===== src/rtl/result_bcd_disp.sv =====
// rtl/result_bcd_disp.sv - ALU result to four-digit seven-segment display via sequential double-dabble
module result_bcd_disp #(
  parameter int WIDTH = 6
) (
  input  logic               clk,
  input  logic               rst_n,
  input  logic [2*WIDTH-1:0] bin_in,
  input  logic               err_in,
  input  logic               load,
  output logic               busy,
  output logic               done,
  output logic [6:0]         seg_4,
  output logic [6:0]         seg_3,
  output logic [6:0]         seg_2,
  output logic [6:0]         seg_1
);

  localparam int         N     = 2 * WIDTH;
  localparam logic [3:0] N_CNT = 4'(N);

  localparam logic [1:0] S_IDLE  = 2'd0;
  localparam logic [1:0] S_SHIFT = 2'd1;
  localparam logic [1:0] S_LATCH = 2'd2;

  localparam logic [6:0] G_BLANK = 7'h7F;
  localparam logic [6:0] G_E     = 7'h06;
  localparam logic [6:0] G_R     = 7'h2F;

  logic [1:0]   state;
  logic [N-1:0] bin_q;
  logic [15:0]  bcd_q;
  logic [15:0]  bcd_adj;
  logic [3:0]   cnt_q;
  logic         err_q;
  logic [6:0]   nxt_4, nxt_3, nxt_2, nxt_1;

  function automatic logic [6:0] glyph(input logic [3:0] d);
    case (d)
      4'd0:    glyph = 7'h40;
      4'd1:    glyph = 7'h79;
      4'd2:    glyph = 7'h24;
      4'd3:    glyph = 7'h30;
      4'd4:    glyph = 7'h19;
      4'd5:    glyph = 7'h12;
      4'd6:    glyph = 7'h02;
      4'd7:    glyph = 7'h78;
      4'd8:    glyph = 7'h00;
      4'd9:    glyph = 7'h10;
      default: glyph = G_BLANK;
    endcase
  endfunction

  // Add-3 correction applied before each shift keeps every nibble a valid BCD digit.
  always_comb begin
    bcd_adj = bcd_q;
    for (int i = 0; i < 4; i++) begin
      if (bcd_q[4*i +: 4] >= 4'd5)
        bcd_adj[4*i +: 4] = bcd_q[4*i +: 4] + 4'd3;
    end
  end

  always_comb begin
    nxt_4 = G_BLANK;
    nxt_3 = G_BLANK;
    nxt_2 = G_BLANK;
    nxt_1 = glyph(bcd_q[3:0]);
    if (err_q) begin
      nxt_4 = G_E;
      nxt_3 = G_R;
      nxt_2 = G_R;
      nxt_1 = G_BLANK;
    end else begin
      if (bcd_q[15:12] != 4'd0) nxt_4 = glyph(bcd_q[15:12]);
      if (bcd_q[15:8]  != 8'd0) nxt_3 = glyph(bcd_q[11:8]);
      if (bcd_q[15:4]  != 12'd0) nxt_2 = glyph(bcd_q[7:4]);
    end
  end

  assign busy = (state != S_IDLE);

  always_ff @(posedge clk or negedge rst_n) begin
    if (!rst_n) begin
      state <= S_IDLE;
      bin_q <= '0;
      bcd_q <= '0;
      cnt_q <= '0;
      err_q <= 1'b0;
      done  <= 1'b0;
      seg_4 <= G_BLANK;
      seg_3 <= G_BLANK;
      seg_2 <= G_BLANK;
      seg_1 <= G_BLANK;
    end else begin
      done <= 1'b0;
      case (state)
        S_IDLE: begin
          if (load) begin
            bin_q <= bin_in;
            err_q <= err_in;
            bcd_q <= '0;
            cnt_q <= N_CNT;
            state <= S_SHIFT;
          end
        end
        S_SHIFT: begin
          {bcd_q, bin_q} <= {bcd_adj[14:0], bin_q, 1'b0};
          cnt_q <= cnt_q - 4'd1;
          if (cnt_q == 4'd1) state <= S_LATCH;
        end
        S_LATCH: begin
          seg_4 <= nxt_4;
          seg_3 <= nxt_3;
          seg_2 <= nxt_2;
          seg_1 <= nxt_1;
          done  <= 1'b1;
          state <= S_IDLE;
        end
        default: state <= S_IDLE;
      endcase
    end
  end

endmodule


===== config.mk =====
export PLATFORM = ihp-sg13g2
export DESIGN_NAME = result_bcd_disp
export DESIGN_NICKNAME = d
export VERILOG_FILES = /design/src/rtl/result_bcd_disp.sv
export SDC_FILE = /design/constraint.sdc
export NUM_CORES = 1
export LEC_CHECK = 0
export BUFFER_PORTS_ARGS = -buffer_cell sg13g2_buf_2
export CELL_PAD_IN_SITES_DETAIL_PLACEMENT = 2
export CELL_PAD_IN_SITES_GLOBAL_PLACEMENT = 2
export CORE_MARGIN = 35
export CORE_UTILIZATION = 38
export CTS_CLUSTER_SIZE = 8
export DETAILED_ROUTE_END_ITERATION = 7
export PLACE_DENSITY = 0.81
export SETUP_SLACK_MARGIN = 0.3
export SLEW_MARGIN = 5
export SYNTH_ARGS = -nofsm -noshare
export SYNTH_HDL_FRONTEND = slang
export SYNTH_SLANG_ARGS = --single-unit

===== constraint.sdc =====
create_clock -name clk -period 1.1 [get_ports clk]
set_input_delay 0.22 -clock clk [delete_from_list [all_inputs] [get_ports clk]]
set_output_delay 0.22 -clock clk [all_outputs]
set_load 0.03 [all_outputs]

# After elaboration in Yosys (flattened, before gate mapping)
# Memories as Yosys holds them, arrays and structs flattened.
# Index checks and enable logic that the tools add are counted.
dict set report word_totals {
  reg_bits 64
  romBits 448
  input_bits 16
  output_inout_bits 30
  word_cells 58
  mem_count 4
}
# memory depth word_bits read_ports rd_ports_with_merged_regs write_ports line_no
set mem_list {}
lappend mem_list {{(no name shown)} 16 7 1 0 0 38} ;# case (d)
lappend mem_list {{(no name shown)} 16 7 1 0 0 38}
lappend mem_list {{(no name shown)} 16 7 1 0 0 38}
lappend mem_list {{(no name shown)} 16 7 1 0 0 38}
dict set report op_classes {
  add_sub_neg 5
  order_cmp 4
  eq_ne 5
  n_mux 21
  n_reduce_logical 9
}
# cell n
set ops {}
lappend ops {{two-way mux 7 bit} 7}
lappend ops {{case mux 16 bit (2 select lines)} 1}
lappend ops {{case mux 12 bit (2 select lines)} 1}
lappend ops {{>= comparator 4 x 3 -> 1 bit, second input constant} 4}
lappend ops {{two-way mux 16 bit} 1}
lappend ops {{two-way mux 4 bit} 4}
lappend ops {{adder 4 x 2 -> 4 bit, second input constant} 3}
lappend ops {{two-way mux 12 bit} 1}
lappend ops {{nonzero test 12 bit} 1}
lappend ops {{case mux 4 bit (2 select lines)} 1}
lappend ops {{nonzero test 8 bit} 1}
lappend ops {{AND reduction 2 bit} 3}
lappend ops {{equality test 4 x 1 -> 1 bit, second input constant} 1}
lappend ops {{two-way mux 2 bit} 2}
lappend ops {{inequality test 2 bit, second input constant} 2}
lappend ops {{case mux 2 bit (2 select lines)} 1}
lappend ops {{nonzero test 2 bit} 2}
lappend ops {{nonzero test 4 bit} 1}
lappend ops {{subtractor 4 x 1 -> 4 bit, second input constant} 1}
lappend ops {{adder 3 x 2 -> 3 bit, second input constant} 1}
lappend ops {{two-way mux 3 bit} 1}
lappend ops {{equality test 2 x 1 -> 1 bit, second input constant} 1}
lappend ops {{equality test 2 bit, second input constant} 1}
lappend ops {{logical NOT 2 bit} 1}
lappend ops {{two-way mux 1 bit} 1}

# Logic depth before layout (Yosys ltp)
# Gate-level depths: netlist of the first run.
dict set report depth {
  ltp_word 3
  depth_mapped 7
  ltp_nobuf 4
}

# Least setup slack after synthesis of the first run
# OpenSTA, ideal clock, no wires.
dict set report synth_path {
  kind {reg-to-reg}
  start {reg state[0]}
  end {reg bcd_q[6]}
  setup_time_ns 0.130
  t_arrival_ns 0.776
  required_ns 0.970
  setup_slack_ns 0.195
  path_stages_with_launch 7
  n_path_buf 3
  synth_period_minus_slack_ns 0.905
  path_cell_list {dfrbpq_1 buf_8 nor2b_2 buf_2 buf_2 nand3_1 o21ai_1}
}
dict set report synth_via {
  elab_chain_len 3
  elab_cells_between_ends 6
  classes_between {eq/ne (2); mux (1); reduce/logical (3)}
}
# item line_no
set synth_lines {}
lappend synth_lines {{start: declaration} 29} ;# logic [1:0] state;
lappend synth_lines {{start signal: assignment} 83} ;# state <= S_IDLE;
lappend synth_lines {{start signal: assignment} 102} ;# state <= S_SHIFT;
lappend synth_lines {{start signal: assignment} 108} ;# if (cnt_q == 4'd1) state <= S_LATCH;
lappend synth_lines {{equality test 2 x 1 -> 1 bit or logical NOT 2 bit (tied branches)} 95} ;# case (state)
lappend synth_lines {{nonzero test 2 bit (no line) or inequality test 2 bit (tied branches)} --}
lappend synth_lines {{AND reduction 2 bit (no line)} --}
lappend synth_lines {{end signal: assignment} 106} ;# {bcd_q, bin_q} <= {bcd_adj[14:0], bin_q, 1'b0};
lappend synth_lines {{end: declaration} 31} ;# logic [15:0] bcd_q;
# Several ways; a longest one is shown, not always the timed one.
# A chain may end at the register's enable or synchronous reset.

# Worst setup path in the final report of the first run
dict set report layout_path {
  start {reg state[0]}
  end {reg bcd_q[7]}
}
# The elaborated chain is that of the path after synthesis.

==> results of run 1 <==
cell usage after synthesis:
| library cell | n |
|---|---|
| sg13g2_a21oi_1 | 26 |
| sg13g2_nor4_2 | 1 |
| sg13g2_a21o_1 | 10 |
| sg13g2_buf_4 | 1 |
| sg13g2_xnor2_1 | 8 |
| sg13g2_nand3b_1 | 1 |
| sg13g2_nor2b_1 | 3 |
| sg13g2_nand4_1 | 4 |
| sg13g2_nand3_1 | 14 |
| sg13g2_xor2_1 | 2 |
| sg13g2_nand2b_1 | 14 |
| sg13g2_a221oi_1 | 4 |
| sg13g2_buf_2 | 8 |
| sg13g2_mux2_1 | 3 |
| sg13g2_nor2_2 | 1 |
| sg13g2_buf_1 | 21 |
| sg13g2_nand2_1 | 46 |
| sg13g2_inv_1 | 51 |
| sg13g2_or2_1 | 7 |
| sg13g2_nor4_1 | 2 |
| sg13g2_or3_1 | 1 |
| sg13g2_buf_8 | 1 |
| sg13g2_and2_1 | 14 |
| sg13g2_dfrbpq_1 | 64 |
| sg13g2_nor2_1 | 19 |
| sg13g2_o21ai_1 | 58 |
| sg13g2_nor3_1 | 12 |
| sg13g2_a22oi_1 | 21 |
| sg13g2_nor2b_2 | 1 |
logic make-up (layout without fill, tap and decap cells):
family	count (synthesis)	in the layout
compound gates	119	119
xor+xnor	10	10
buf+inv	82	265
flops	64	64
mux	3	3
simple gates	140	140
critical path, stage by stage (launching register included):
cell	delay, ps
sg13g2_dfrbpq_2	220
sg13g2_buf_8	90
sg13g2_buf_8	70
sg13g2_nor2b_2	190
sg13g2_buf_2	130
sg13g2_buf_8	80
sg13g2_nand3_1	130
sg13g2_nand2_1	90
sequential cells by signal, indices dropped and copies added (netlist names):
register	count
bcd_q	16
bin_q	12
seg_1	7
seg_2	7
seg_3	7
seg_4	7
cnt_q	4
state	2
done	1
err_q	1
power by group:
group          switching, uW  internal [uW]
Combinational           3430           2990
Clock                    763           1100
Sequential               622           4580
routing by layer:
metal,track usage (%),up-vias,wire (um)
Metal5,0,-,35
Metal2,20.26,1987,13360
Metal3,8.877,207,8368
Metal4,0.1889,4,2293
Metal1,-,1816,-
stage by stage:
stage	total power (uW)	hold slack, ps	cells	util [%]
after global placement	8600	271.8	494	43.26
after floorplan	7640	261.6	418	-
final	13490	92.33	601	59.58
after detailed placement	8832	274.9	494	43.26
after global routing	14160	65.68	601	59.58
after CTS	12090	67.86	573	55.24
worst max-delay path by stage:
stage                     slack, ps              endpoint                  from  cells past startpoint
after floorplan                 220  seg_1[6]$_DFFE_PN1P_  state[0]$_DFFE_PN0P_                      7
after global placement           90  seg_2[2]$_DFFE_PN1P_  state[0]$_DFFE_PN0P_                      5
after detailed placement         50  seg_2[2]$_DFFE_PN1P_  state[0]$_DFFE_PN0P_                      5
after CTS                        20                  busy  state[0]$_DFFE_PN0P_                      3
after global routing            -90  bcd_q[7]$_DFFE_PN0P_  state[0]$_DFFE_PN0P_                      7
final                           -20  bcd_q[7]$_DFFE_PN0P_  state[0]$_DFFE_PN0P_                      7
timing repair:
item	CTS	global route
gates resized for setup	184	78
setup buffers	62	28
endpoints found under the setup margin	92	94
pin swaps	19	20
final cells by class:
type | instances | area [um2] | share of cell area (%)
multi-input combinational | 272 | 2680 | 28.24
clock buffer | 17 | 391.9 | 4.130
sequential | 64 | 3186 | 33.58
timing repair buffer | 197 | 2834 | 29.87
inverter | 51 | 397.4 | 4.187
==> tab_implementation.tex, run 1 <==
\begin{tabular}{lr}
\hline
Metric & Value \\
\hline
\multicolumn{2}{l}{\textbf{Min path}} \\
Type of the tightest min-delay check & input port to register \\
Terminating pin of the worst hold path & bin\_q[9]\$\_DFFE\_PN0P\_ \\
Worst Min Path Start & bin\_in[9] \\
Number of stages on the worst hold path & 3 \\
\multicolumn{2}{l}{\textbf{Setup path}} \\
R2r endpoint & bcd\_q[7]\$\_DFFE\_PN0P\_ \\
Crit path kind & register to register \\
Critical path startpoint category & register \\
Capturing element type of the critical path & register \\
Crit path max fanout & 8 \\
Arr. time, crit path & 1330 ps \\
Count of cells along the worst register-to-register path & 7 \\
Crit Reg-Reg Startpoint & state[0]\$\_DFFE\_PN0P\_ \\
Required time of the worst setup path & 1310 ps \\
Minimum setup slack among reg-to-reg paths & -20 ps \\
\multicolumn{2}{l}{\textbf{Synthesis}} \\
Largest family of logic cells by synthesized area & simple AND/OR/NAND/NOR gates \\
Post-synthesis instance area & roughly 6200 um2 \\
Fraction of the yosys area taken by sequential cells & between 50\% and 60\% \\
Synthesized area per cell & 14.93 um2 \\
Cell type contributing the most total cell area after synthesis & sg13g2\_dfrbpq\_1 \\
Synthesized net count & 434 \\
Unique masters post-synth & 29 \\
Area fraction in compound gates after synthesis & 18.83\% \\
Proportion of synthesized area in mux cells & 0.8725\% \\
Post-synthesis share of cell area spent on xor and xnor gates & 2.327\% \\
Largest cells by area after synthesis & sg13g2\_dfrbpq\_1, sg13g2\_o21ai\_1, sg13g2\_nand2\_1, sg13g2\_inv\_1, sg13g2\_a21oi\_1 \\
Share of the synthesized area in the top cell type & approximately half \\
Simple-gate share of the synthesized area & 19.05\% \\
Post-synthesis instance total & between 400 and 500 \\
Number of warnings issued by yosys & 1 \\
Register bit count reported by yosys & 64 \\
\multicolumn{2}{l}{\textbf{Floorplan}} \\
Core area & 15930 um2 \\
Initial Util & 39.18\% \\
Width of the die & 198.1 um \\
Die outline height & 198.1 um \\
Top Ports & 46 \\
Die Area & 39260 um2 \\
Tap cell instance count & 0 \\
\# rows & 33 \\
\multicolumn{2}{l}{\textbf{Status}} \\
Outcome & finished with violations \\
Violations in the final reports & max-fanout violations, negative setup slack \\
\multicolumn{2}{l}{\textbf{Run}} \\
\# Max-Cap Violations & 0 \\
\multicolumn{2}{l}{\textbf{Clock tree}} \\
Maximum level of the CTS H-tree & 4 \\
Hold Buf Count CTS & 0 \\
Cell at the root of the clock tree & sg13g2\_buf\_4 \\
Clock insertion delay at the later pin of the skew report & 340 ps \\
Clock-pin slew reported for the worst setup and hold paths after clock tree synthesis & around 40 ps \\
CTS tree & built \\
CTS sink cnt & 64 \\
Inserted Clock Buffers & 17 \\
Number of buffers on the longest clock path & 2 \\
\multicolumn{2}{l}{\textbf{Route}} \\
Number of iterations in the first detailed-routing pass & 4 \\
DRC violations left & 0 \\
Final WL & between 20000 and 25000 um \\
Number of vias in the routed layout & 4014 \\
First-iteration detailed-routing DRC count & 251 \\
Average vias per placed instance & 6.679 \\
Routed length per placed instance & 40.02 um \\
Detail Route Antenna Nets & 0 \\
\multicolumn{2}{l}{\textbf{Finish}} \\
Proportion of layout cells with a drive suffix above 1 & 36.94\% \\
Cell area after layout & 9489 um2 \\
Fill cell count & 915 \\
Number of nets in the layout & 619 \\
Leading cell types in the layout, fill and taps excluded & sg13g2\_buf\_1, sg13g2\_buf\_8, sg13g2\_o21ai\_1 \\
Area growth from synthesis to layout & 52.08\% \\
Most frequent standard cell in the layout excluding fill and tap cells & sg13g2\_buf\_1 \\
N\_diodes & 0 \\
\multicolumn{2}{l}{\textbf{Power and ir drop}} \\
Static leakage & 0.4909 uW \\
Pwr/cell area & 1421 nW/um2 \\
Max rail drop VDD & 42.27 mV \\
\multicolumn{2}{l}{\textbf{Place}} \\
Number of buffers added on ports & 45 \\
Post-placement cell area & 6889 um2 \\
Last weighted congestion value of the routability-driven placer & just under 0.5 \\
DP HPWL & 11230 um \\
Setup slack at placement & 45.85 ps \\
\multicolumn{2}{l}{\textbf{GRT}} \\
Combined global-route utilization of all metal layers & 7.017\% \\
Initial antenna violation count & 0 \\
Maximum number of pins on one net before global-route repair & 17 \\
Number of global-route vias before repair & 3870 \\
Global-route wire length before repair & 30710 um \\
Total global routing overflow & 0 \\
\multicolumn{2}{l}{\textbf{Timing}} \\
Worst Tran Pin Value & 279.2 ps \\
Number of max-fanout violations in the final report & 1 \\
Worst clock skew & 6.933 ps \\
Post-route minimum period & roughly 1100 ps \\
Total Neg Setup Slack & -90.39 ps \\
Number of max-slew violations in the final report & 0 \\
Worst max-slew margin expressed relative to the limit & 88.87\% \\
Achievable frequency & between 0.8 and 0.9 GHz \\
Count of final setup violators & 8 \\
Fraction of the cycle the final worst path needs & 102.3\% \\
Hold Fails Final Rpt & 0 \\
Unrepaired setup endpoints after global routing & yes \\
Worst setup margin & -24.86 ps \\
\hline
\end{tabular}
Power figures use the tool's default switching activity.
==> run 2, diff against run 1 <==
--- a/config.mk
+++ b/config.mk
@@ -14,6 +14,7 @@
 export DETAILED_ROUTE_END_ITERATION = 7
 export PLACE_DENSITY = 0.81
 export SETUP_SLACK_MARGIN = 0.3
+export SKIP_LAST_GASP = 1
 export SLEW_MARGIN = 5
 export SYNTH_ARGS = -nofsm -noshare
 export SYNTH_HDL_FRONTEND = slang
==> tab_implementation.tex, run 2 (synthesized netlist as in run 1, its figures left out) <==
\begin{tabular}{lr}
\hline
Metric & Value \\
\hline
\multicolumn{2}{l}{\textbf{Clock tree}} \\
CTS tree & built \\
Maximum level of the CTS H-tree & 4 \\
Inserted Clock Buffers & 17 \\
Clock insertion delay at the later pin of the skew report & 330 ps \\
CTS sink cnt & 64 \\
Number of buffers on the longest clock path & 2 \\
Cell at the root of the clock tree & sg13g2\_buf\_4 \\
Clock-pin slew reported for the worst setup and hold paths after clock tree synthesis & 40 ps \\
\multicolumn{2}{l}{\textbf{Setup path}} \\
Crit path kind & register to register \\
Capturing element type of the critical path & register \\
Count of cells along the worst register-to-register path & 6 \\
Critical path startpoint category & register \\
Arr. time, crit path & 1380 ps \\
Crit path max fanout & 2 \\
Required time of the worst setup path & around 1300 ps \\
\multicolumn{2}{l}{\textbf{Floorplan}} \\
\# rows & 33 \\
Die outline height & 198.1 um \\
Tap cell instance count & 0 \\
Width of the die & 198.1 um \\
Die Area & 39260 um2 \\
Top Ports & 46 \\
Core area & 15930 um2 \\
Initial Util & between 30\% and 40\% \\
\multicolumn{2}{l}{\textbf{Place}} \\
Last weighted congestion value of the routability-driven placer & 0.4895 \\
Number of buffers added on ports & between 40 and 50 \\
Count of placed standard cells including taps & 494 \\
Post-placement cell area & 6889 um2 \\
DP HPWL & 11230 um \\
\multicolumn{2}{l}{\textbf{Power and ir drop}} \\
PnR Total Power & 13480 uW \\
Pwr/cell area & 1425 nW/um2 \\
Max rail drop VDD & 35.42 mV \\
Static leakage & 0.4909 uW \\
\multicolumn{2}{l}{\textbf{Finish}} \\
Max FFs per register & 16 \\
N\_diodes & 0 \\
Most frequent standard cell in the layout excluding fill and tap cells & sg13g2\_buf\_1 \\
Number of nets in the layout & 619 \\
Register ranked first by flip-flop count & bcd\_q \\
Cell area after layout & 9462 um2 \\
Fill cell count & about 910 \\
Proportion of layout cells with a drive suffix above 1 & 36.77\% \\
Cell Count, Final, Fillers Out & 601 \\
Leading cell types in the layout, fill and taps excluded & sg13g2\_buf\_1, sg13g2\_buf\_8, sg13g2\_o21ai\_1 \\
Area growth from synthesis to layout & 51.64\% \\
Top Registers & bcd\_q: 16 flops, bin\_q: 12 flops \\
\multicolumn{2}{l}{\textbf{Route}} \\
Detail Route Antenna Nets & 0 \\
Routed length per placed instance & about 41 um \\
Average vias per placed instance & a little under 7 \\
Number of iterations in the first detailed-routing pass & 4 \\
Final WL & $\sim$25000 um \\
Number of vias in the routed layout & 4082 \\
DRC violations left & 0 \\
First-iteration detailed-routing DRC count & 324 \\
\multicolumn{2}{l}{\textbf{Status}} \\
Outcome & finished with violations \\
Violations in the final reports & max-fanout violations, negative setup slack \\
\multicolumn{2}{l}{\textbf{Timing}} \\
Worst max-slew margin expressed relative to the limit & 89.73\% \\
Final hold slack & between 90 and 100 ps \\
Total Neg Setup Slack & -315.4 ps \\
Worst Tran Pin Value & 257.4 ps \\
Post-route minimum period & 1177 ps \\
Count of final setup violators & 13 \\
Number of max-slew violations in the final report & 0 \\
Hold Fails Final Rpt & 0 \\
Worst setup margin & -76.69 ps \\
Achievable frequency & 0.8498 GHz \\
Fraction of the cycle the final worst path needs & 107.0\% \\
Worst clock skew & 4.882 ps \\
Number of max-fanout violations in the final report & 1 \\
Unrepaired setup endpoints after global routing & yes \\
\multicolumn{2}{l}{\textbf{Min path}} \\
Number of stages on the worst hold path & 3 \\
Type of the tightest min-delay check & input port to register \\
\multicolumn{2}{l}{\textbf{GRT}} \\
Maximum number of pins on one net before global-route repair & 17 \\
Number of global-route vias before repair & 3870 \\
Initial antenna violation count & 0 \\
Global-route wire length before repair & 30710 um \\
Total global routing overflow & 0 \\
Combined global-route utilization of all metal layers & 7.017\% \\
\multicolumn{2}{l}{\textbf{Run}} \\
\# Max-Cap Violations & 0 \\
\hline
\end{tabular}
-- run 2: changes by cell type in the layout (fill, tap and decap cells not counted) --
cell / change
sg13g2_a21oi_1: +1
sg13g2_a21oi_2: -1
sg13g2_buf_16: -1
sg13g2_buf_8: +1
-- run 2: per-layer routing --
layer	global-route usage, %	part of all wire (%)	vias up	wire length (um)
Metal4	0.1889	8.7	2	2144
Metal5	0	0.057	-	14
Metal2	20.26	57	2045	13910
Metal3	8.877	35	221	8489
Metal1	-	-	1814	-
-- run 2: path summary, 6_finish.rpt --
path                                        from                    to  slack [ps]
max reg2reg                bcd_q[13]$_DFFE_PN0P_  seg_3[4]$_DFFE_PN1P_         -80
min in group asynchronous                  rst_n  bin_q[2]$_DFFE_PN0P_         150
min reg2reg                 bin_q[9]$_DFFE_PN0P_  bin_q[9]$_DFFE_PN0P_         280
max                        bcd_q[13]$_DFFE_PN0P_  seg_3[4]$_DFFE_PN1P_         -80
min                                    bin_in[9]  bin_q[9]$_DFFE_PN0P_         100
max in group asynchronous                  rst_n  bin_q[5]$_DFFE_PN0P_         620
-- run 2: cell type report --
class	instances	area [um2]	area share (%)
sequential	64	3186	33.67
timing repair buffer	197	2812	29.72
multi-input combinational	272	2674	28.26
inverter	51	397.4	4.199
clock buffer	17	391.9	4.142
-- run 2: where the power goes --
part           switching (uW)  internal (uW)
Sequential                630           4580
Combinational            3460           2960
Clock                     751           1100
-- run 2: what timing repair did --
| action | CTS | global route |
|---|---|---|
| setup buffers | 62 | 28 |
| gates resized for setup | 184 | 76 |
| pin swaps | 19 | 20 |
| endpoints found under the setup margin | 92 | 94 |
| hold buffers | 0 | 0 |
-- run 2: per-stage QoR --
| step | util (%) | worst slack [ps] |
|---|---|---|
| after floorplan | - | 224.4 |
| after detailed placement | 43.26 | 45.85 |
| final | 59.41 | -76.69 |
| after global routing | 59.41 | -122.4 |
| after global placement | 43.26 | 89.40 |
| after CTS | 55.24 | 22.94 |
-- run 2: worst max-delay path, stage by stage, from the launching register on --
cell and delay [ps]:
sg13g2_dfrbpq_2 210, sg13g2_nor4_2 240, sg13g2_buf_2 140, sg13g2_buf_1 80
sg13g2_nand2_1 90, sg13g2_a221oi_1 190, sg13g2_a21oi_1 90
==> run 3, diff against run 2 <==
--- a/config.mk
+++ b/config.mk
@@ -5,7 +5,7 @@
 export SDC_FILE = /design/constraint.sdc
 export NUM_CORES = 1
 export LEC_CHECK = 0
-export BUFFER_PORTS_ARGS = -buffer_cell sg13g2_buf_2
+export BUFFER_PORTS_ARGS = -buffer_cell sg13g2_buf_1
 export CELL_PAD_IN_SITES_DETAIL_PLACEMENT = 2
 export CELL_PAD_IN_SITES_GLOBAL_PLACEMENT = 2
 export CORE_MARGIN = 35
@@ -15,7 +15,7 @@
 export PLACE_DENSITY = 0.81
 export SETUP_SLACK_MARGIN = 0.3
 export SKIP_LAST_GASP = 1
-export SLEW_MARGIN = 5
+export SLEW_MARGIN = 20
 export SYNTH_ARGS = -nofsm -noshare
 export SYNTH_HDL_FRONTEND = slang
 export SYNTH_SLANG_ARGS = --single-unit
==> tab_implementation.tex, run 3 (synthesized netlist as in run 1, its figures left out) <==
\begin{tabular}{lr}
\hline
Metric & Value \\
\hline
\multicolumn{2}{l}{\textbf{Finish}} \\
Cell Count, Final, Fillers Out & around 600 \\
Top Registers & bcd\_q: 16 flops, bin\_q: 12 flops \\
Multi-input gate area & between 2000 and 3000 um2 \\
Number of nets in the layout & 613 \\
Most frequent standard cell in the layout excluding fill and tap cells & sg13g2\_buf\_1 \\
Max FFs per register & 16 \\
Leading cell types in the layout, fill and taps excluded & sg13g2\_buf\_1, sg13g2\_buf\_8, sg13g2\_o21ai\_1 \\
Combined flip-flop and latch cell area & 3179 um2 \\
Register ranked first by flip-flop count & bcd\_q \\
Cell area after layout & 9366 um2 \\
Area growth from synthesis to layout & 50.10\% \\
Proportion of layout cells with a drive suffix above 1 & 35.29\% \\
Fill cell count & 922 \\
N\_diodes & 0 \\
\multicolumn{2}{l}{\textbf{Place}} \\
Number of buffers added on ports & 45 \\
DP HPWL & 11280 um \\
Last weighted congestion value of the routability-driven placer & 0.4879 \\
Count of placed standard cells including taps & 499 \\
Post-placement cell area & 6842 um2 \\
\multicolumn{2}{l}{\textbf{Clock tree}} \\
Clock insertion delay at the later pin of the skew report & 340 ps \\
Number of buffers on the longest clock path & 2 \\
Clock-pin slew reported for the worst setup and hold paths after clock tree synthesis & 30 ps \\
Inserted Clock Buffers & 17 \\
Hold Buf Count CTS & 0 \\
CTS sink cnt & 64 \\
Cell at the root of the clock tree & sg13g2\_buf\_4 \\
Maximum level of the CTS H-tree & 4 \\
CTS tree & built \\
\multicolumn{2}{l}{\textbf{Run}} \\
\# Max-Cap Violations & 0 \\
\multicolumn{2}{l}{\textbf{Route}} \\
Final WL & 22330 um \\
Detail Route Antenna Nets & 0 \\
Average vias per placed instance & 6.583 \\
Number of vias in the routed layout & 3917 \\
DRC violations left & 0 \\
Number of iterations in the first detailed-routing pass & 4 \\
First-iteration detailed-routing DRC count & 254 \\
Routed length per placed instance & 37.54 um \\
\multicolumn{2}{l}{\textbf{Setup path}} \\
Arr. time, crit path & approximately 1400 ps \\
Crit path buffers/inverters & 4 \\
Critical path startpoint category & register \\
Crit Reg-Reg Startpoint & state[0]\$\_DFFE\_PN0P\_ \\
Required time of the worst setup path & 1320 ps \\
Crit path max fanout & 4 \\
Worst Setup SP & state[0]\$\_DFFE\_PN0P\_ \\
Minimum setup slack among reg-to-reg paths & -30 ps \\
Depth of the critical timing path with buffers and inverters included & 7 \\
Delay of the slowest critical-path stage & 250 ps \\
Largest delay contributor family on the critical path & compound AO/OA/AOI/OAI gates \\
Slowest stage cell, crit path & sg13g2\_a21oi\_1 \\
Crit path kind & register to register \\
Crit path to & bcd\_q[5]\$\_DFFE\_PN0P\_ \\
Count of cells along the worst register-to-register path & 7 \\
Capturing element type of the critical path & register \\
R2r endpoint & bcd\_q[5]\$\_DFFE\_PN0P\_ \\
Critical path cell sequence & buf\_2 > buf\_8 > inv\_8 > buf\_1 > a21oi\_1 > o21ai\_1 > a21o\_1 \\
\multicolumn{2}{l}{\textbf{Power and ir drop}} \\
PnR Total Power & around 14000 uW \\
Max rail drop VDD & 18.15 mV \\
Pwr/cell area & 1443 nW/um2 \\
Static leakage & 0.4936 uW \\
\multicolumn{2}{l}{\textbf{Floorplan}} \\
Tap cell instance count & 0 \\
Top Ports & 46 \\
Core area & 15930 um2 \\
Die Area & 39260 um2 \\
Width of the die & 198.1 um \\
Initial Util & 39.18\% \\
\# rows & 33 \\
Die outline height & 198.1 um \\
\multicolumn{2}{l}{\textbf{Timing}} \\
Total Neg Setup Slack & -81.41 ps \\
Hold Fails Final Rpt & 0 \\
Worst max-slew margin expressed relative to the limit & 88.02\% \\
Post-route minimum period & $\sim$1100 ps \\
Worst Tran Pin Value & 300.4 ps \\
Number of max-fanout violations in the final report & 1 \\
Number of max-slew violations in the final report & 0 \\
Count of final setup violators & 4 \\
Unrepaired setup endpoints after global routing & yes \\
Achievable frequency & 0.8832 GHz \\
Worst clock skew & 9.691 ps \\
Fraction of the cycle the final worst path needs & 102.9\% \\
Worst setup margin & -32.27 ps \\
\multicolumn{2}{l}{\textbf{Status}} \\
Outcome & finished with violations \\
Violations in the final reports & max-fanout violations, negative setup slack \\
\multicolumn{2}{l}{\textbf{GRT}} \\
Initial antenna violation count & 0 \\
Number of global-route vias before repair & between 3000 and 4000 \\
Combined global-route utilization of all metal layers & between 7 and 8\% \\
Global-route wire length before repair & about 31000 um \\
Maximum number of pins on one net before global-route repair & 17 \\
Total global routing overflow & 0 \\
\multicolumn{2}{l}{\textbf{Min path}} \\
Type of the tightest min-delay check & input port to register \\
\hline
\end{tabular}
## run 3: worst min-delay path by stage
| stage | startpoint | to | slack [ps] | cells past startpoint |
|---|---|---|---|---|
| after floorplan | bin_q[10]$_DFFE_PN0P_ | bin_q[10]$_DFFE_PN0P_ | 260 | 2 |
| final | bin_in[2] | bin_q[2]$_DFFE_PN0P_ | 90 | 3 |
| after CTS | err_in | err_q$_DFFE_PN0P_ | 70 | 2 |
| after detailed placement | bin_q[2]$_DFFE_PN0P_ | bin_q[2]$_DFFE_PN0P_ | 280 | 2 |
| after global placement | bin_q[1]$_DFFE_PN0P_ | bin_q[1]$_DFFE_PN0P_ | 270 | 2 |
| after global routing | bin_in[1] | bin_q[1]$_DFFE_PN0P_ | 60 | 3 |
## run 3: cell type report
| cell class | count | area share [%] |
|---|---|---|
| inverter | 51 | 4.010 |
| multi-input combinational | 272 | 29.23 |
| timing repair buffer | 191 | 28.63 |
| clock buffer | 17 | 4.184 |
| sequential | 64 | 33.94 |
## run 3: repair_timing
action	CTS	global route
setup buffers	56	23
resized for setup	231	59
pin swaps	41	15
setup endpoints to repair	92	93
## run 3: per-stage QoR
stage,util [%],setup WS (ps),hold slack [ps]
6_report,58.81,-32.27,85.88
2_1_floorplan,-,224.4,261.6
3_3_place_gp,42.96,100.1,272.3
5_1_grt,58.81,-82.48,57.02
3_5_place_dp,42.96,-16.99,275.5
4_1_cts,55.91,19.46,71.12
## run 3: layer usage
metal	up-vias	wire (um)	track usage [%]
Metal5	-	9	0
Metal4	2	1415	0.2556
Metal3	148	7965	9.053
Metal1	1804	-	-
Metal2	1963	12940	20.08
## run 3: power by group
part	total (uW)	internal (uW)	switching, uW
Sequential	5160	4570	586
Clock	1830	1100	728
Combinational	6530	3170	3360
Total	13500	8840	4670
## run 3: worst min-delay path, cell delays in order
cell	delay (ps)
sg13g2_buf_1	60
sg13g2_a21oi_2	60
sg13g2_o21ai_1	50
